File: src/rtl/shift_sequencer.sv
// Iterative 16-bit shifter: one power-of-two stage per clock with a start/busy/done handshake.
// Optional early exit when remaining count bits are zero: define SHIFT_SEQ_EARLY_EXIT_EN.
module shift_sequencer #(
    parameter int unsigned WIDTH = 16,
    parameter int unsigned CNT_W = 4
) (
    input  logic             clk,
    input  logic             rst,
    input  logic             start,
    input  logic [1:0]       Op,
    input  logic [WIDTH-1:0] In,
    input  logic [CNT_W-1:0] Cnt,
    output logic             busy,
    output logic             done,
    output logic [WIDTH-1:0] Out
);

    localparam int unsigned       IDX_W    = (CNT_W > 1) ? $clog2(CNT_W) : 1;
    localparam logic [IDX_W-1:0]  LAST_IDX = IDX_W'(CNT_W - 1);

    localparam logic [1:0] OP_ROL = 2'b00;
    localparam logic [1:0] OP_SLL = 2'b01;
    localparam logic [1:0] OP_ROR = 2'b10;
    localparam logic [1:0] OP_SRL = 2'b11;

    typedef enum logic [1:0] {
        S_IDLE  = 2'b00,
        S_STAGE = 2'b01,
        S_DONE  = 2'b10
    } state_e;

    state_e           state_q, state_d;
    logic [IDX_W-1:0] idx_q, idx_d;
    logic [WIDTH-1:0] data_q, data_d;
    logic [1:0]       op_q, op_d;
    logic [CNT_W-1:0] cnt_q, cnt_d;
    logic             busy_q, busy_d;
    logic             done_q, done_d;
    logic [CNT_W-1:0] stage_amt;

    // Single shift stage; rotates use a doubled operand so wrapped bits fall in naturally.
    function automatic logic [WIDTH-1:0] shift_stage(
        input logic [WIDTH-1:0] d,
        input logic [CNT_W-1:0] amt,
        input logic [1:0]       op
    );
        logic [2*WIDTH-1:0] lft;
        logic [2*WIDTH-1:0] rgt;
        logic [WIDTH-1:0]   res;
        lft = {d, d} << amt;
        rgt = {d, d} >> amt;
        case (op)
            OP_ROL:  res = lft[2*WIDTH-1:WIDTH];
            OP_SLL:  res = d << amt;
            OP_ROR:  res = rgt[WIDTH-1:0];
            OP_SRL:  res = d >> amt;
            default: res = d;
        endcase
        return res;
    endfunction

    assign stage_amt = CNT_W'(1) << idx_q;

    always_comb begin
        state_d = state_q;
        idx_d   = idx_q;
        data_d  = data_q;
        op_d    = op_q;
        cnt_d   = cnt_q;

        case (state_q)
            S_IDLE: begin
                if (start) begin
                    op_d    = Op;
                    cnt_d   = Cnt;
                    data_d  = In;
                    idx_d   = '0;
                    state_d = S_STAGE;
`ifdef SHIFT_SEQ_EARLY_EXIT_EN
                    if (Cnt == '0) begin
                        state_d = S_DONE;
                    end
`endif
                end
            end
            S_STAGE: begin
                if (cnt_q[idx_q]) begin
                    data_d = shift_stage(data_q, stage_amt, op_q);
                end
                idx_d = idx_q + 1'b1;
                if (idx_q == LAST_IDX) begin
                    state_d = S_DONE;
                end
`ifdef SHIFT_SEQ_EARLY_EXIT_EN
                else if (((cnt_q >> idx_q) >> 1) == '0) begin
                    state_d = S_DONE;
                end
`endif
            end
            S_DONE: begin
                state_d = S_IDLE;
            end
            default: begin
                state_d = S_IDLE;
            end
        endcase

        busy_d = (state_d != S_IDLE);
        done_d = (state_d == S_DONE);
    end

    always_ff @(posedge clk) begin
        if (rst) begin
            state_q <= S_IDLE;
            idx_q   <= '0;
            data_q  <= '0;
            op_q    <= '0;
            cnt_q   <= '0;
            busy_q  <= 1'b0;
            done_q  <= 1'b0;
        end else begin
            state_q <= state_d;
            idx_q   <= idx_d;
            data_q  <= data_d;
            op_q    <= op_d;
            cnt_q   <= cnt_d;
            busy_q  <= busy_d;
            done_q  <= done_d;
        end
    end

    assign busy = busy_q;
    assign done = done_q;
    assign Out  = data_q;

endmodule

File: config.mk
export PLATFORM = asap7
export DESIGN_NAME = shift_sequencer
export DESIGN_NICKNAME = d
export VERILOG_FILES = /design/src/rtl/shift_sequencer.sv
export SDC_FILE = /design/constraint.sdc
export NUM_CORES = 1
export LEC_CHECK = 0
export ABC_AREA = 0
export BUFFER_PORTS_ARGS = -buffer_cell BUFx2_ASAP7_75t_R
export CAP_MARGIN = 30
export CORE_MARGIN = 0.5
export CORE_UTILIZATION = 28
export CORNER = BC
export CTS_CLUSTER_DIAMETER = 20
export DETAILED_ROUTE_END_ITERATION = 12
export GPL_TIMING_DRIVEN = 0
export PLACE_DENSITY_LB_ADDON = 0.12
export SYNTH_ARGS = -nofsm -noshare
export SYNTH_HDL_FRONTEND = slang
export SYNTH_SLANG_ARGS = --single-unit
File: constraint.sdc
# times in ps, capacitances in fF
create_clock -name clk -period 235 [get_ports clk]
set_clock_uncertainty 15 [all_clocks]
set_input_delay 35.25 -clock clk [delete_from_list [all_inputs] [get_ports clk]]
set_output_delay 35.25 -clock clk [all_outputs]
set_load 2 [all_outputs]
==> impl.org, run 1 <==
** STA
- Dividing the final minimum period by the clock period gives 0.943.
- Subtracting the final worst setup slack from the clock period gives 222 ps.
- For the pin with the worst max-slew slack, the measured transition is 65.3 ps.
- Setup violations remaining at the end of the flow were counted as 0.
- The number of max-slew violations in the final report is 0.
- Total Negative Setup Slacks :: 0 ps
- Slew Limit Headroom :: 0.796
- Hold Worst Slack :: 2.91 ps
- Setup repair after global routing left no endpoint under its margin.
- Hold violation total from the final report :: 0
- Setup slack closes at 13.4 ps.
- Static timing analysis puts the maximum clock frequency at 4510 MHz.

** Clocking
- Total CTS buffers :: 3
- Post_cts resized :: 0
- TritonCTS built the clock tree.
- CTS Hold Bufs :: 9
- Clock root buffer master :: BUFx4_ASAP7_75t_R
- After clock tree synthesis, the setup repair step added 0 buffers.
- Clock latency reported for the late side of the worst-skew pair :: 44 ps
- After clock tree synthesis, the clock-pin slew on the worst setup and hold paths is 23 ps.
- The longest clock path from root to sink contains 2 buffers.
- Clock tree synthesis found a total of 27 sinks.
- Maximum level of the CTS H-tree :: 1

** Detailed routing
- Number of DRC violations after detailed-routing iteration 0 :: 128
- 1st-pass router iterations :: 4
- Post-Route WL :: 1500 um
- The routed layout has 4022 vias.
- In the routed design, unresolved DRC markers number 0.
- Number of antenna-violating nets in the routed design :: 0
- In the routed layout, each cell is associated on average with a via count of 7.95.
- Average detailed-routed wire length per instance :: 2.96 um

** Yosys
- Area share of the largest cell type after synthesis :: 0.188
- Of the total synthesized cell area, the portion taken by full adders, half adders and majority gates is 0.
- By count the netlist is led by OA211x2_ASAP7_75t_R (51), NAND2x1_ASAP7_75t_R (35), OA21x2_ASAP7_75t_R (30).
- Number of warnings issued by yosys :: 1
- The share of the synthesized area in compound gates (AO/OA/AOI/OAI) was 0.463.
- In this run the mean area of a mapped cell was 0.115 sq um.
- After synthesis, the largest family of logic cells by area is compound AO/OA/AOI/OAI gates.
- Of the total synthesized cell area, the portion taken by XOR and XNOR cells is 0.
- Most repeated cell in the gate-level netlist after synthesis :: OA211x2_ASAP7_75t_R
- The largest total area in the synthesized netlist belongs to DFFHQNx1_ASAP7_75t_R.
- After synthesis, the netlist uses 34 different library cells.
- Predominant post-synthesis flop cell :: DFFHQNx1_ASAP7_75t_R
- #FFs+latches synth :: 27
- The number of nets in the synthesized netlist is 387.
- Simple-gate share of the synthesized area :: 0.239
- Post-synthesis async set-or-reset flop share :: 0
- Top area cells in the synthesized netlist :: DFFHQNx1_ASAP7_75t_R (19%), OA211x2_ASAP7_75t_R (14%), NAND2x1_ASAP7_75t_R (7.3%), OA21x2_ASAP7_75t_R (7.3%), BUFx2_ASAP7_75t_R (4.5%)
- The share of the Yosys chip area taken by registers is 0.188.
- Number of cells produced by synthesis :: 362
- The synthesized netlist occupies a cell area of 41.8 sq um.

** Power and ir drop
- Leak :: 30.4 nW
- The share of total power dissipated in combinational logic is 0.510.
- The internal power of the cells totals 0.394 mW.
- Cell area power density :: 13400 mW/mm^2
- Fraction of power consumed by sequential logic :: 0.337
- Part of the power in the clock network :: 0.152
- Of the total power, the share spent switching nets is 0.395.
- Total power for the finished layout comes to 0.651 mW.
- Net Sw Power :: 0.257 mW
- Across the VDD grid, the largest voltage drop is 2540 uV.

** GRT
- Vias in the first global route :: 3633
- Combined global-route utilization of all metal layers :: 0.103
- Pin count of the biggest net entering global routing :: 15
- Sum of overflow across all layers after global routing :: 0
- The first global-routing pass estimated 2170 um of wire.

** Final layout
- Of the cells placed in the final design, the portion with a size suffix greater than 1 is 0.519.
- After the last flow step, the layout net total stands at 442.
- Once layout is done, the placed cells without fillers occupy 48.4 sq um.
- Synth-to-Final Area Change :: 15.9%
- For this run, the share of the core covered by cells in the final layout is 0.328.
- Antenna fix cells :: 0
- The finished layout holds 506 standard cells, fillers aside.
- The layout has 752 filler cells.

** Setup path
- STA puts the critical path data required time at 257 ps.
- Max FO, Critical Path :: 9
- Critical path class :: reg -> reg
- CP cell instances :: BUFx2, INVx1, AO21x1, OA33x2, NOR2x1, OA21x2
- The worst setup path is captured at a flip-flop.
- Worst path slowest cell :: DFFHQNx1_ASAP7_75t_R
- Critical path startpoint category :: flip-flop
- Measured in cells, the most critical reg-to-reg path has a length of 6.
- Arrival @ worst endpoint :: 244 ps
- Maximum cell stage delay along the critical path :: 38 ps

** Placement
- Weighted congestion at the end of routability-driven global placement :: 0.620
- Setup Slack @ Placement :: 15.6 ps
- Post-DP HPWL :: 1100 um
- Placed inst area :: 47.4 sq um
- Port buffering added 41 buffers.
- Cells after DPL :: 493

** Flow run
- Number of maximum-capacitance constraint violations :: 0

** Status
- The flow ran to the end, and the final reports show no timing, DRC or antenna violations.

** Floorplanning
- Measured along the y axis, the die boundary spans 13.2 um.
- Total I/O pin count :: 43
- Die area :: 175 sq um
- The initial utilization of the core area, before any placement, comes to 0.283.
- Die Width :: 13.2 um
- The core region is 148 sq um.
- Row generation in the floorplan step produced 45 rows.

** Hold path
- Class of the worst hold path :: in -> reg
- The worst hold path was traced through 3 stages.
registers in the layout, indices dropped and copies added (netlist names):
| name | flops |
|---|---|
| busy | 1 |
| state_q | 2 |
| cnt_q | 4 |
| Out | 16 |
| op_q | 2 |
| idx_q | 2 |
metal layers:
layer  routed length (um)  GRT usage  vias up
M2                    581      0.239     2220
M7                      0          0        -
M5                     39     0.0244        0
M4                    139     0.0218       44
M1                      -          -     1446
M3                    737      0.211      312
M6                      0          0        0
logic make-up (layout without fill, tap and decap cells):
group,count (synthesis),count (layout)
DFF,27,27
and+or+nand+nor,111,111
AOI/OAI and AO/OA,157,157
buffers and inverters,67,121
worst max-delay path, delay by kind of cell (launching register included):
kind / cells / cell delay [ps]
AO/OA/AOI/OAI: 3 / 91
buffers and inverters: 2 / 60
AND/OR/NAND/NOR: 1 / 8
flip-flops: 1 / 38
final timing paths:
kind         slack [ps]                     to                  start
max                  13    Out[6]$_SDFFE_PP0P_   op_q[0]$_SDFFE_PP0P_
min                   3    Out[7]$_SDFFE_PP0P_                  In[7]
max reg2reg          13    Out[6]$_SDFFE_PP0P_   op_q[0]$_SDFFE_PP0P_
min reg2reg          42  cnt_q[0]$_SDFFE_PP0P_  cnt_q[0]$_SDFFE_PP0P_
placed cells by master (no fill, tap or decap), drive strengths merged, types with 2 or more instances in the layout:
cell type	netlist	final
AO32	6	6
DFFHQN	27	27
AND2	13	13
NAND2	35	35
AOI21	8	8
AO221	6	6
AND3	12	12
AOI221	5	5
AO211	3	3
INV	29	29
AND4	2	2
BUF	38	92
OR5	2	2
AO21	21	21
OR4	7	7
AO31	3	3
AOI22	3	3
NOR2	7	7
OR3	14	14
OAI21	7	7
OA21	30	30
AOI211	6	6
OA211	51	51
AO22	3	3
OR2	18	18
OA31	2	2
power groups by stage:
stage / registers [mW] / clock network (mW) / logic (mW)
finish: 0.220 / 0.0993 / 0.332
global route: 0.221 / 0.107 / 0.344
CTS: 0.219 / 0.102 / 0.330
detailed placement: 0.226 / 0 / 0.326
global placement: 0.226 / 0 / 0.327
floorplan: 0.220 / 0 / 0.263
area by class of cell:
cell class	instances	area, sq um	area share
buffer	38	3.30	0.0680
clock buffer	4	0.379	0.00783
inverter	29	1.30	0.0268
multi-input combinational	268	29.3	0.605
timing repair buffer	50	3.65	0.0753
sequential	27	7.87	0.163
tap	90	2.62	0.0542
(Power assumes the default switching activity.)
==> run 2, diff against run 1 <==
PLACE_DENSITY_LB_ADDON = default   (was 0.12)
==> impl.org, run 2 (synthesis results as in run 1) <==
** Power and ir drop
- Leak :: 30.8 nW
- The share of total power dissipated in sequential elements is 0.314.
- Sw Ratio :: 0.364
- VDD sags by at most 3630 uV.
- Internal power comes to 0.445 mW.
- Part of the power in the clock network :: 0.216
- Cell area power density :: 14300 mW/mm^2
- Net Sw Power :: 0.255 mW
- Share of total power in combinational logic :: 0.471

** Setup path
- Reg2reg setup slack :: 15 ps
- At the worst endpoint, the arrival time is 236 ps.
- The worst setup path is launched from a flip-flop.
- Worst setup EP type :: flip-flop
- The number of cells on the worst reg-to-reg path is 7.
- In this run the critical register-to-register path is launched from idx_q[0]$_SDFFE_PP0P_.
- In this run the critical register-to-register path is captured at Out[2]$_SDFFE_PP0P_.
- Max FO, Critical Path :: 10
- Critical path class :: reg -> reg
- Data required time of the worst path :: 251 ps

** STA
- Max Transition Viols Final :: 0
- Period utilisation layout :: 0.936
- The smallest clock period supported by the final layout is computed as 220 ps.
- Max Clock Freq :: 4540 MHz
- For the pin with the worst max-slew slack, the measured transition is 64.4 ps.
- Final setup violation count :: 0
- Hold Worst Slack :: 2.22 ps
- In the final timing run, aggregate negative setup slack is 0 ps.
- Slew Limit Headroom :: 0.799
- The number of hold violations in the final report came to 0.
- Setup repair after global routing left no endpoint under its margin.

** Floorplanning
- The die is 13.2 um wide.
- The floorplan step defined a die boundary enclosing 175 sq um.
- The die is 13.2 um tall.
- Core footprint :: 148 sq um
- After floorplanning, the core was divided into 45 placement rows.
- Total I/O pin count :: 43
- The initial utilization of the core area, before any placement, comes to 0.283.

** Clocking
- Post-CTS clock slew at the launch and capture registers of the worst setup and hold paths :: 24 ps
- Number of clock sinks seen by CTS :: 27
- The clock reaches the later pin of the worst-skew pair after 44 ps.
- Total CTS buffers :: 3
- TritonCTS clock tree :: done
- Clock root buffer master :: BUFx4_ASAP7_75t_R
- No sink is reached through more buffers than the 2 on the longest clock path.
- Gates resized during post-CTS repair numbered 0.
- In this run the number of H-tree levels came out at 1.

** Final layout
- Seq. cell area :: 7.87 sq um
- Of the cells placed in the final design, the portion with a size suffix greater than 1 is 0.519.
- The library cell used most frequently in the layout, excluding fill and tap cells, is BUFx2_ASAP7_75t_R.
- The repair_antennas step left the layout with diodes totalling 0.
- For this run, the share of the core covered by cells in the final layout is 0.331.
- Synth-to-Final Area Change :: 16.8%
- The layout has 718 filler cells.
- The register with the most flip-flops in the layout has 16 of them.
- Summing all multi-input logic gate instances after layout gives 29.3 sq um.
- The library cells used most frequently in the layout, excluding fill and tap cells, are BUFx2_ASAP7_75t_R (76), OA211x2_ASAP7_75t_R (51), NAND2x1_ASAP7_75t_R (35).
- Final-stage net count :: 442

** Placement
- The count of buffers added on input and output ports is 41.
- The HPWL after detailed placement is 1000 um.
- At the end of routability-driven placement, the weighted congestion stood at 0.656.

** Detailed routing
- Via count of the routed design :: 3998
- After detailed routing, the average wire length per cell comes to 2.67 um.
- Detailed-routed wire length on M3 :: 627 um
- Number of remaining DRC errors :: 0
- The first detailed-routing pass ran for 4 iterations.
- Via/cell ratio :: 7.90
- The final layout contains routed wiring with a total length of 1350 um.
- The detail route stage leaves a number of antenna-violating nets equal to 0.
- In the final routing, the length of wire on M2 measures 511 um.
- Number of DRC violations after detailed-routing iteration 0 :: 164
- WL M4 :: 165 um

** Hold path
- The worst hold path was traced through 3 stages.
- Class of the worst hold path :: in -> reg
- The worst hold path terminates at Out[7]$_SDFFE_PP0P_.
- Startpoint of the lowest-slack hold path :: In[7]

** GRT
- Entering global routing, the biggest net connects 17 pins.
- The first global-routing pass estimated 2000 um of wire.
- Vias in the first global route :: 3542
- Sum of overflow across all layers after global routing :: 0
- Combined global-route utilization of all metal layers :: 0.0920

** Flow run
- Max-cap violations in this run came to 0.

** Status
- The flow ran to the end, and the final reports show no timing, DRC or antenna violations.
## run 2: changes by cell type in the layout (fill, tap and decap cells not counted)
cell | previous run | this run
BUFx2_ASAP7_75t_R | 77 | 76
BUFx24_ASAP7_75t_R | 0 | 1
## run 2: final cells by class
type,count,area share
multi-input combinational,268,0.601
sequential,27,0.161
timing repair buffer,50,0.0747
buffer,38,0.0675
tap,90,0.0538
inverter,29,0.0266
clock buffer,4,0.0152
## run 2: what timing repair did
item                                   in CTS  in global routing
hold buffers                                9                  0
setup buffers                               0                  0
endpoints found under the hold margin      13                  0
## run 2: routing by layer
| metal | vias to the layer above | part of all wire | track usage |
|---|---|---|---|
| M1 | 1446 | - | - |
| M2 | 2105 | 0.38 | 0.223 |
| M3 | 388 | 0.46 | 0.176 |
| M4 | 59 | 0.12 | 0.0272 |
| M5 | 0 | 0.033 | 0.0208 |
| M6 | 0 | 0 | 0 |
| M7 | - | 0 | 0 |
## run 2: worst max path at each step
stage,from,endpoint,slack [ps],depth (start not counted)
6_report,idx_q[0]$_SDFFE_PP0P_,Out[2]$_SDFFE_PP0P_,15,7
3_3_place_gp,idx_q[1]$_SDFFE_PP0P_,Out[14]$_SDFFE_PP0P_,19,6
3_5_place_dp,idx_q[1]$_SDFFE_PP0P_,Out[14]$_SDFFE_PP0P_,18,6
5_1_grt,idx_q[0]$_SDFFE_PP0P_,Out[2]$_SDFFE_PP0P_,11,7
2_1_floorplan,idx_q[1]$_SDFFE_PP0P_,Out[14]$_SDFFE_PP0P_,30,6
4_1_cts,idx_q[0]$_SDFFE_PP0P_,Out[2]$_SDFFE_PP0P_,19,7
## run 2: power groups by stage
| stage | combinational, mW | sequential (mW) | clock (mW) |
|---|---|---|---|
| after floorplan | 0.263 | 0.220 | 0 |
| after global placement | 0.322 | 0.225 | 0 |
| after detailed placement | 0.322 | 0.225 | 0 |
| after CTS | 0.326 | 0.219 | 0.153 |
| after global routing | 0.340 | 0.220 | 0.157 |
| final | 0.329 | 0.219 | 0.151 |
## run 2: metrics by stage
stage	std cells	power, mW	setup WS, ps	area (sq um)
2_1_floorplan	362	0.483	30.5	41.8
3_3_place_gp	493	0.547	19.0	47.4
3_5_place_dp	493	0.547	18.1	47.4
4_1_cts	506	0.698	19.2	48.8
5_1_grt	506	0.717	11.2	48.8
6_report	506	0.700	15.0	48.8
## run 2: critical path, cell delays in order (launching register included)
cell and delay, ps:
DFFHQNx1_ASAP7_75t_R 50, BUFx3_ASAP7_75t_R 26, BUFx2_ASAP7_75t_R 29, BUFx4f_ASAP7_75t_R 24
AND3x1_ASAP7_75t_R 22, AOI21x1_ASAP7_75t_R 8, AO21x1_ASAP7_75t_R 19, AOI221x1_ASAP7_75t_R 11
==> run 3, diff against run 2 <==
CELL_PAD_IN_SITES_DETAIL_PLACEMENT = 0   (was default)
CELL_PAD_IN_SITES_GLOBAL_PLACEMENT = 1   (was default)
PLACE_DENSITY_LB_ADDON = 0.1   (was default)
SETUP_SLACK_MARGIN = 15.0   (was default)
==> impl.org, run 3 (synthesis results as in run 1) <==
** Hold path
- The startpoint identified for the worst hold timing path is rst.
- In this run the worst hold path is classified as in -> reg.

** Final layout
- Synth-to-Final Area Change :: 17.8%
- Non-filler instance count after layout :: 509
- Antenna fix cells :: 0
- The register with the most flip-flops in the layout has 16 of them.
- Final-stage net count :: 445
- Highest-count cells in the layout ignoring fill and taps :: BUFx2_ASAP7_75t_R (75), OA211x2_ASAP7_75t_R (51), NAND2x1_ASAP7_75t_R (34)
- Total of fill cells in the finished design :: 771
- Most common cell after layout, fill and taps aside :: BUFx2_ASAP7_75t_R
- Share of layout cells above drive strength 1 :: 0.532

** Clocking
- Total CTS buffers :: 3
- Maximum level of the CTS H-tree :: 1
- The clock passes through at most 2 buffers.
- The tree built by TritonCTS fans out to 27 sinks.
- CTS placed an instance of BUFx4_ASAP7_75t_R at the clock tree root.
- Clock latency reported for the late side of the worst-skew pair :: 47 ps
- After clock tree synthesis, the clock-pin slew on the worst setup and hold paths is 30 ps.
- TritonCTS clock tree :: done

** GRT
- M2 is the most crowded layer.
- M3 Resource Use GR :: 0.213
- Sum of overflow across all layers after global routing :: 0
- For this run, global-route usage on M2 was measured as 0.233.
- First-pass GRT wire length :: 2190 um
- Entering global routing, the biggest net connects 17 pins.
- In the global route stage, overall resource usage came out at 0.104.
- In the global route stage, M4 resource usage came out at 0.0399.
- Vias in the first global route :: 3527

** Detailed routing
- Via count of the routed design :: 3952
- The pre-antenna-repair detailed-routing pass consisted of 4 iterations.
- Number of DRC violations after detailed-routing iteration 0 :: 64
- For this run, design rule violations remaining after detail routing come to 0.
- Summed over all nets, wire length on M3 after detailed routing comes to 740 um.
- After detailed routing, the total wire length is 1500 um.
- Average detailed-routed wire length per instance :: 2.95 um
- In the routed layout, each cell is associated on average with a via count of 7.76.
- Number of antenna-violating nets in the routed design :: 0
- The detailed router put a total of 584 um of wire on M2.
- In the detailed route, the total length drawn on M4 is 149 um.

** Floorplanning
- The die covers 175 sq um.
- Effective utilization at floorplan :: 0.283
- Die Width :: 13.2 um
- Total I/O pin count :: 43
- Core footprint :: 148 sq um
- The die is 13.2 um tall.
- Site row count :: 45

** Setup path
- For the worst setup path, the data arrival time is 239 ps.
- The critical path is of the reg -> reg type.
- STA classifies the critical path startpoint as a flip-flop.
- Data required time of the worst path :: 255 ps
- The signal on the critical path passes through BUFx6f, BUFx6f, BUFx3, OR4x1, AO31x2, AO21x1, AOI21x1.
- Together, buffers and inverters on the worst path number 3.
- CP most frequent cell :: BUFx6f_ASAP7_75t_R
- Worst setup path startpoint :: idx_q[1]$_SDFFE_PP0P_
- On the critical path, the stage with the largest delay is an instance of DFFHQNx2_ASAP7_75t_R.
- STA classifies the critical path endpoint as a flip-flop.
- In this design, the stage delay of the slowest critical-path cell is 54 ps.
- Launching point of the worst reg2reg path :: idx_q[1]$_SDFFE_PP0P_
- Of all nets on the critical path, the largest fanout is 10.
- Top cell family by delay on the critical path :: buffers and inverters

** STA
- Time the final worst path needs with I/O delays and setup :: 219 ps
- Max Clock Freq :: 4560 MHz
- Setup violations remaining at the end of the flow were counted as 0.
- At the pin with the least slew margin, the transition time is 55.7 ps.
- Max Transition Viols Final :: 0
- Period utilisation layout :: 0.933
- Setup repair after global routing could not meet its margin everywhere.
- Hold violation total from the final report :: 1
- Slew Limit Headroom :: 0.826
- Across all hold checks on the routed design, the worst slack comes to -0.0175 ps.
- Total Negative Setup Slacks :: 0 ps

** Power and ir drop
- Dividing total power by cell area gives a power density of 14400 mW/mm^2.
- Summed over all cells, the static leakage comes to 31.3 nW.
- Worst-case vdd ir drop :: 4140 uV
- The design draws 0.711 mW.

** Status
- Violated checks :: negative hold slack
- Run status :: finished, violations left

** Placement
- The wire-length estimate of the detail-placed layout is 1120 um.
- In this run, placement finished with an instance count of 493.
- During placement, the flow inserted port buffers numbering 41.
- Weighted congestion at the end of routability-driven global placement :: 0.605

** Flow run
- The tool flagged a number of max-cap violations equal to 0.
## run 3: cell types whose count changed in the layout (fill, tap and decap cells not counted), sizes merged
cell	previous run	this run
BUF	92	95
## run 3: layer usage
| layer | vias up | part of all wire |
|---|---|---|
| M7 | - | 0 |
| M6 | 0 | 0 |
| M5 | 0 | 0.019 |
| M4 | 41 | 0.099 |
| M3 | 311 | 0.49 |
| M2 | 2148 | 0.39 |
| M1 | 1452 | - |
## run 3: worst register-to-register path, stage by stage, from the launching register on
cell,delay (ps)
DFFHQNx2_ASAP7_75t_R,54
BUFx6f_ASAP7_75t_R,21
BUFx6f_ASAP7_75t_R,22
BUFx3_ASAP7_75t_R,23
OR4x1_ASAP7_75t_R,31
AO31x2_ASAP7_75t_R,16
AO21x1_ASAP7_75t_R,17
AOI21x1_ASAP7_75t_R,8
## run 3: stage by stage
stage	area (sq um)	utilization	setup slack (ps)
2_1_floorplan	41.8	-	30.5
3_3_place_gp	47.4	0.321	14.5
3_5_place_dp	47.4	0.321	14.4
4_1_cts	48.8	0.331	15.2
5_1_grt	49.2	0.334	13.3
6_report	49.2	0.334	15.6
## run 3: worst paths after layout
check | slack [ps] | cells past startpoint | to
hold reg to reg | 43 | 2 | cnt_q[0]$_SDFFE_PP0P_
hold / removal | -0.02 | 3 | Out[12]$_SDFFE_PP0P_
setup / recovery | 16 | 7 | Out[8]$_SDFFE_PP0P_
setup reg to reg | 16 | 7 | Out[8]$_SDFFE_PP0P_
## run 3: timing repair
action                     4_1_cts  5_1_grt
setup buffers                    0        3
setup endpoints to repair        1       11
resized for setup                1        4
hold buffers                     9        0
hold endpoints to repair        13        0
pin swaps                        0        1
cloned                           0        0
## run 3: where the power goes
group	total, mW	switching [mW]	internal, mW
clock	0.155	0.0669	0.0876
combinational	0.338	0.172	0.165
sequential	0.219	0.0228	0.196
total	0.711	0.262	0.449
## run 3: area by class of cell
cell class / count / area, sq um / share of cell area
Sequential cell: 27 / 7.89 / 0.160
Multi-Input combinational cell: 268 / 29.4 / 0.597
Inverter: 29 / 1.31 / 0.0267
Clock buffer: 4 / 0.744 / 0.0151
Tap cell: 90 / 2.62 / 0.0533
Buffer: 38 / 3.31 / 0.0672
Timing Repair Buffer: 53 / 3.97 / 0.0805
